### src/rtl/rrb_channel_queues_pkg.sv
// Shared constants and helpers for the weighted round-robin arbitration path.
package rrb_channel_queues_pkg;
  localparam int CHANNELS = 8;
  localparam int WIDTH    = 32;
  localparam int DEPTH    = 4;
  localparam int MAX_CH   = 64;

  function automatic int clog2(input int n);
    int r;
    r = 0;
    while ((1 << r) < n) r++;
    return r;
  endfunction

  // Widest grant the helper accepts; narrower vectors are zero-extended by the caller.
  function automatic logic is_onehot(input logic [MAX_CH-1:0] v);
    return (v != '0) && ((v & (v - 1'b1)) == '0);
  endfunction
endpackage

### src/rtl/rrb_channel_queues_if.sv
// Channel-side writes, arbiter grant/request and the single popped output stream.
interface rrb_channel_queues_if
  import rrb_channel_queues_pkg::*;
#(
  parameter int channels   = CHANNELS,
  parameter int data_width = WIDTH
);
  logic [channels-1:0]            in_valid;
  logic [channels*data_width-1:0] in_data;
  logic [channels-1:0]            in_ready;
  logic [channels-1:0]            request;
  logic [channels-1:0]            grant;
  logic                           out_valid;
  logic [data_width-1:0]          out_data;
  logic [clog2(channels)-1:0]     out_channel;
  logic                           grant_err;

  modport master (
    output in_valid, in_data, grant,
    input  in_ready, request, out_valid, out_data, out_channel, grant_err
  );

  modport slave (
    input  in_valid, in_data, grant,
    output in_ready, request, out_valid, out_data, out_channel, grant_err
  );
endinterface

### src/rtl/rrb_chan_fifo.sv
// Single-channel synchronous FIFO; depth must be a power of two so pointers wrap naturally.
module rrb_chan_fifo
  import rrb_channel_queues_pkg::*;
#(
  parameter int data_width = WIDTH,
  parameter int depth      = DEPTH
) (
  input  logic                        clk,
  input  logic                        reset,
  input  logic                        push,
  input  logic [data_width-1:0]       wr_data,
  input  logic                        pop,
  output logic [data_width-1:0]       rd_data,
  output logic [clog2(depth+1)-1:0]   count,
  output logic                        full,
  output logic                        empty
);
  localparam int aw   = clog2(depth);
  localparam int cntw = clog2(depth + 1);

  logic [data_width-1:0] mem [depth];
  logic [aw-1:0]         wr_ptr;
  logic [aw-1:0]         rd_ptr;
  logic                  do_push;
  logic                  do_pop;

  assign full    = (count == cntw'(depth));
  assign empty   = (count == '0);
  assign do_push = push && !full;
  assign do_pop  = pop && !empty;
  assign rd_data = mem[rd_ptr];

  // Storage is not reset: cleared pointers make stale contents unreachable.
  always_ff @(posedge clk) begin
    if (do_push) mem[wr_ptr] <= wr_data;
  end

  always_ff @(posedge clk) begin
    if (reset) begin
      wr_ptr <= '0;
      rd_ptr <= '0;
      count  <= '0;
    end else begin
      if (do_push) wr_ptr <= wr_ptr + 1'b1;
      if (do_pop)  rd_ptr <= rd_ptr + 1'b1;
      case ({do_push, do_pop})
        2'b10:   count <= count + 1'b1;
        2'b01:   count <= count - 1'b1;
        default: count <= count;
      endcase
    end
  end
endmodule

### src/rtl/rrb_channel_queues.sv
// Per-channel queue bank feeding the arbiter; pops the one-hot granted channel onto a registered stream.
module rrb_channel_queues
  import rrb_channel_queues_pkg::*;
#(
  parameter int channels   = CHANNELS,
  parameter int data_width = WIDTH,
  parameter int depth      = DEPTH
) (
  input logic                 clk,
  input logic                 reset,
  rrb_channel_queues_if.slave bus
);
  localparam int cw   = clog2(channels);
  localparam int cntw = clog2(depth + 1);

  logic [channels-1:0]   full;
  logic [channels-1:0]   empty;
  logic [channels-1:0]   push;
  logic [channels-1:0]   pop;
  logic [data_width-1:0] rd_data [channels];
  logic [cntw-1:0]       count   [channels];
  logic                  grant_onehot;
  logic                  grant_multi;
  logic [cw-1:0]         sel_idx;
  logic [data_width-1:0] sel_data;

  assign grant_onehot = is_onehot(MAX_CH'(bus.grant));
  assign grant_multi  = (bus.grant != '0) && !grant_onehot;

  // Flags come from registered counts only, so a same-cycle pop never opens space.
  assign bus.in_ready = ~full  & {channels{~reset}};
  assign bus.request  = ~empty & {channels{~reset}};

  for (genvar gi = 0; gi < channels; gi++) begin : g_ch
    assign push[gi] = bus.in_valid[gi] & ~full[gi];
    assign pop[gi]  = bus.grant[gi] & grant_onehot & (count[gi] != '0);

    rrb_chan_fifo #(
      .data_width (data_width),
      .depth      (depth)
    ) u_fifo (
      .clk     (clk),
      .reset   (reset),
      .push    (push[gi]),
      .wr_data (bus.in_data[gi*data_width +: data_width]),
      .pop     (pop[gi]),
      .rd_data (rd_data[gi]),
      .count   (count[gi]),
      .full    (full[gi]),
      .empty   (empty[gi])
    );
  end

  always_comb begin
    sel_idx  = '0;
    sel_data = '0;
    for (int i = 0; i < channels; i++) begin
      if (pop[i]) begin
        sel_idx  = cw'(i);
        sel_data = rd_data[i];
      end
    end
  end

  always_ff @(posedge clk) begin
    if (reset) begin
      bus.out_valid   <= 1'b0;
      bus.out_data    <= '0;
      bus.out_channel <= '0;
      bus.grant_err   <= 1'b0;
    end else begin
      bus.out_valid <= |pop;
      if (|pop) begin
        bus.out_data    <= sel_data;
        bus.out_channel <= sel_idx;
      end
      if (grant_multi) bus.grant_err <= 1'b1;
    end
  end
endmodule

### src/flat_wrapper.sv
// flat-port wrapper written by rule: the top's interface ports become plain ports
module rrb_channel_queues_flat import rrb_channel_queues_pkg::*;
#(
  parameter int channels   = CHANNELS,
  parameter int data_width = WIDTH,
  parameter int depth      = DEPTH
)
  (clk, reset, bus_in_valid, bus_in_data, bus_grant, bus_in_ready, bus_request, bus_out_valid, bus_out_data, bus_out_channel, bus_grant_err);
  rrb_channel_queues_if #(.channels(channels), .data_width(data_width)) bus_i ();
  input logic clk;
  input logic reset;
  input wire logic [$bits(bus_i.in_valid)-1:0] bus_in_valid;
  input wire logic [$bits(bus_i.in_data)-1:0] bus_in_data;
  input wire logic [$bits(bus_i.grant)-1:0] bus_grant;
  output wire logic [$bits(bus_i.in_ready)-1:0] bus_in_ready;
  output wire logic [$bits(bus_i.request)-1:0] bus_request;
  output wire logic [$bits(bus_i.out_valid)-1:0] bus_out_valid;
  output wire logic [$bits(bus_i.out_data)-1:0] bus_out_data;
  output wire logic [$bits(bus_i.out_channel)-1:0] bus_out_channel;
  output wire logic [$bits(bus_i.grant_err)-1:0] bus_grant_err;
  assign bus_i.in_valid = bus_in_valid;
  assign bus_i.in_data = bus_in_data;
  assign bus_i.grant = bus_grant;
  assign bus_in_ready = bus_i.in_ready;
  assign bus_request = bus_i.request;
  assign bus_out_valid = bus_i.out_valid;
  assign bus_out_data = bus_i.out_data;
  assign bus_out_channel = bus_i.out_channel;
  assign bus_grant_err = bus_i.grant_err;
  rrb_channel_queues #(.channels(channels), .data_width(data_width), .depth(depth)) u_core (.clk(clk), .reset(reset), .bus(bus_i));
endmodule
### config.mk
export PLATFORM = asap7
export DESIGN_NAME = rrb_channel_queues_flat
export DESIGN_NICKNAME = d
export VERILOG_FILES = /design/src/rtl/rrb_channel_queues_pkg.sv /design/src/rtl/rrb_channel_queues_if.sv /design/src/rtl/rrb_chan_fifo.sv /design/src/rtl/rrb_channel_queues.sv /design/src/flat_wrapper.sv
export SDC_FILE = /design/constraint.sdc
export NUM_CORES = 1
export LEC_CHECK = 0
export BUFFER_PORTS_ARGS = -buffer_cell BUFx2_ASAP7_75t_R
export CORE_MARGIN = 1
export CORE_UTILIZATION = 48
export CORNER = BC
export CTS_CLUSTER_DIAMETER = 5
export CTS_CLUSTER_SIZE = 40
export DETAILED_ROUTE_END_ITERATION = 6
export GPL_ROUTABILITY_DRIVEN = 1
export GPL_TIMING_DRIVEN = 0
export PLACE_DENSITY = 0.75
export SETUP_SLACK_MARGIN = 15.0
export SLEW_MARGIN = 10
export SYNTH_ARGS = -nofsm -noshare
export SYNTH_HDL_FRONTEND = slang
export SYNTH_SLANG_ARGS = --single-unit
### constraint.sdc
# times in ps, capacitances in fF
create_clock -name clk -period 420 [get_ports clk]
set_input_delay 0 -clock clk [delete_from_list [all_inputs] [get_ports clk]]
set_output_delay 0 -clock clk [all_outputs]
set_load 10 [all_outputs]
==> results.sh <==
export IMPL_synth_nets=6339
export IMPL_p_per_area_nw_per_um2=18300
export IMPL_cts_buffer_depth=3
export IMPL_die_h_um=41.7
export IMPL_drv_cap=0
export IMPL_std_cell_rows=146
export IMPL_grtUsageTotal=0.154
export IMPL_p_total_mw=19.1
export IMPL_dr_wl_m3_mm=12.2
export IMPL_cts_root_buf="BUFx8"
export IMPL_antenna_left=0
export IMPL_end_kind="flip-flop"
export IMPL_io_pin_count=327
export IMPL_drt_iter0_drc=1556
export IMPL_ys_seq_elements=1133
export IMPL_gr_total_overflow=0
export IMPL_cts_resized=0
export IMPL_status="finished, final reports clean"
export IMPL_reg2reg_depth=10
export IMPL_synth_xor_area_frac=0.00784
export IMPL_grt_max_degree=17
export IMPL_gp_congestion=0.625
export IMPL_synthTopCellsByCount="AO21x1, DFFHQNx1, NOR2x1"
export IMPL_fill_cells=6916
export IMPL_m2_length_mm=7.98
export IMPL_worst_hold_path_num_cells=9
export IMPL_grt_pass1_vias=57200
export IMPL_synth_most_common_cell="AO21x1"
export IMPL_clk_latency_ps=102
export IMPL_synth_compound_area_frac=0.264
export IMPL_syn_inst=6065
export IMPL_synth_top_cells_by_area="DFFHQNx1, AO21x1, NOR2x1, OA211x2, BUFx2"
export IMPL_synthSimpleGateAreaFrac=0.216
export IMPL_fin_crit_ps=305
export IMPL_worst_pin_slew_ps=72.2
export IMPL_setup_violations=0
export IMPL_synthAdderAreaFrac=0.000347
export IMPL_routedWlPerCell_um=2.65
export IMPL_holdBufCountCts=1405
export IMPL_worstHoldPathType="primary input to flip-flop"
export IMPL_yosysWarnings=1
export IMPL_hold_violations=0
export IMPL_drc_errors=0
export IMPL_synth_distinct_cells=34
export IMPL_path_max_fanout=10
export IMPL_skew_ps=19.1
export IMPL_place_ws_ps=143
export IMPL_slew_violations=0
export IMPL_vias=71100
export IMPL_grt_pass1_wl_mm=33.3
export IMPL_synth_top_area_share=0.437
export IMPL_fin_crit_sh=0.725
export IMPL_numPortBuffers=323
export IMPL_drive_gt1_frac=0.481
export IMPL_die_area_um2=1740
export IMPL_fmaxAchievable_mhz=3280
export IMPL_via_per_inst=7.45
export IMPL_coreArea_um2=1560
export IMPL_fin_nets=9343
export IMPL_synth_comb_area_leader="compound AO/OA/AOI/OAI gates"
export IMPL_yosys_area_top_type="DFFHQNx1"
export IMPL_cts_tree="done"
export IMPL_startpoint_type="flip-flop"
export IMPL_die_w_um=41.7
export IMPL_yosysSeqAreaShare=0.437
export IMPL_dr_wl_m4_mm=3.88
export IMPL_ys_async_sr_fraction=0
export IMPL_postCtsSetupBuffers=0
export IMPL_peakVddDrop_mv=7.58
export IMPL_htree_levels=4
export IMPL_diodes=0
export IMPL_crit_required_ps=493
export IMPL_dr_pass1_iters=5
export IMPL_clkSinkCount=1133
export IMPL_syn_avg_cell_area_um2=0.125
export IMPL_fin_setup_tns_ps=0
export IMPL_worst_setup_path_type="flip-flop to flip-flop"
export IMPL_finalWirelength_mm=25.3
export IMPL_cts_buffers=144
export IMPL_worst_ep_arrival_time_ps=377
export IMPL_syn_area_um2=757
export IMPL_syn2layout_area_growth_pct=38.3
export IMPL_clk_pin_slew_ps=9
export IMPL_initial_core_util=0.484
export IMPL_layout_setup_ws_ps=115
export IMPL_leakagePower_nw=657
export IMPL_max_slew_margin=0.774
export IMPL_synth_ff_type="DFFHQNx1"
export IMPL_dp_hpwl_mm=15.5
export IMPL_rsz0062_at_grt="false"
==> path summary, 6_finish.rpt <==
| path | start | endpoint | slack (ps) |
|---|---|---|---|
| max reg2reg | u_core.g_ch[0].u_fifo.count[2] | u_core.bus.out_data[23] | 115 |
| min | bus_in_data[246] | u_core.g_ch[7].u_fifo.mem[3][22] | 2 |
| min reg2reg | u_core.bus.out_channel[1] | u_core.bus.out_channel[1] | 43 |
| max | u_core.g_ch[0].u_fifo.count[2] | u_core.bus.out_data[23] | 115 |
==> placed cells by master, fill, tap and decap left out, types with 42 or more instances in the layout <==
master,n
OA211x2,362
NAND2x1,335
OR3x1,56
OAI21x1,50
DFFHQNx1,1133
AND4x1,42
BUFx2,3315
AO21x1,1409
INVx1,507
OA21x2,199
AND3x1,63
AND2x2,166
BUFx16f,143
NOR2x1,1115
OR2x2,57
==> metal layers <==
metal,vias up,part of all wire,GRT usage
M1,26100,-,-
M7,-,0.0011,0.000379
M6,17,0.00095,0.0000353
M2,37400,0.32,0.348
M3,6545,0.48,0.305
M5,35,0.049,0.0478
M4,1037,0.15,0.0537
==> registers in the layout, summed over array words and instances (netlist names), named ones only <==
signal / flops
u_core.bus.grant_err: 1
u_core.g_ch.u_fifo.wr_ptr: 16
u_core.bus.out_valid: 1
u_core.bus.out_data: 32
u_core.g_ch.u_fifo.count: 24
u_core.g_ch.u_fifo.mem: 1024
u_core.g_ch.u_fifo.rd_ptr: 16
u_core.bus.out_channel: 3
==> cell families after synthesis <==
family | Yosys count
compound gates | 2070
fa+ha+maj | 2
flops | 1133
simple gates | 1855
xor+xnor | 37
buf+inv | 968
==> critical path, stage by stage (launching register included) <==
cell,delay (ps)
DFFHQNx1,52
AND3x1,23
OR4x1,27
OR3x1,20
BUFx2,13
BUFx2,22
BUFx2,28
OR3x1,23
OA211x2,29
AO21x1,24
AOI221x1,13
==> where the power goes <==
group	switching, mW	total [mW]	internal (mW)
registers	1.08	7.58	6.50
logic	2.05	5.20	3.14
clock network	2.27	6.32	4.05
==> per-stage QoR <==
| step | instances | instance area (um2) | util | hold WS, ps |
|---|---|---|---|---|
| after floorplan | 6065 | 757 | - | 3.58 |
| after global placement | 6754 | 791 | 0.506 | 19.3 |
| after detailed placement | 6754 | 791 | 0.506 | 19.6 |
| after CTS | 8422 | 964 | 0.617 | -85.7 |
| after global routing | 9552 | 1050 | 0.670 | 0.297 |
| final | 9552 | 1050 | 0.670 | 1.72 |
==> final cells by class <==
class                   instances  area [um2]  share of cell area
flip-flops and latches       1133         330               0.316
clock inverters                63        12.5              0.0120
multi-input cells            3964         370               0.353
plain buffers                 461        34.3              0.0328
well taps                     366        10.7              0.0102
inverters                     507        22.2              0.0212
clock buffers                 200        58.1              0.0555
repair buffers               2858         208               0.199
(Power assumes the default switching activity.)
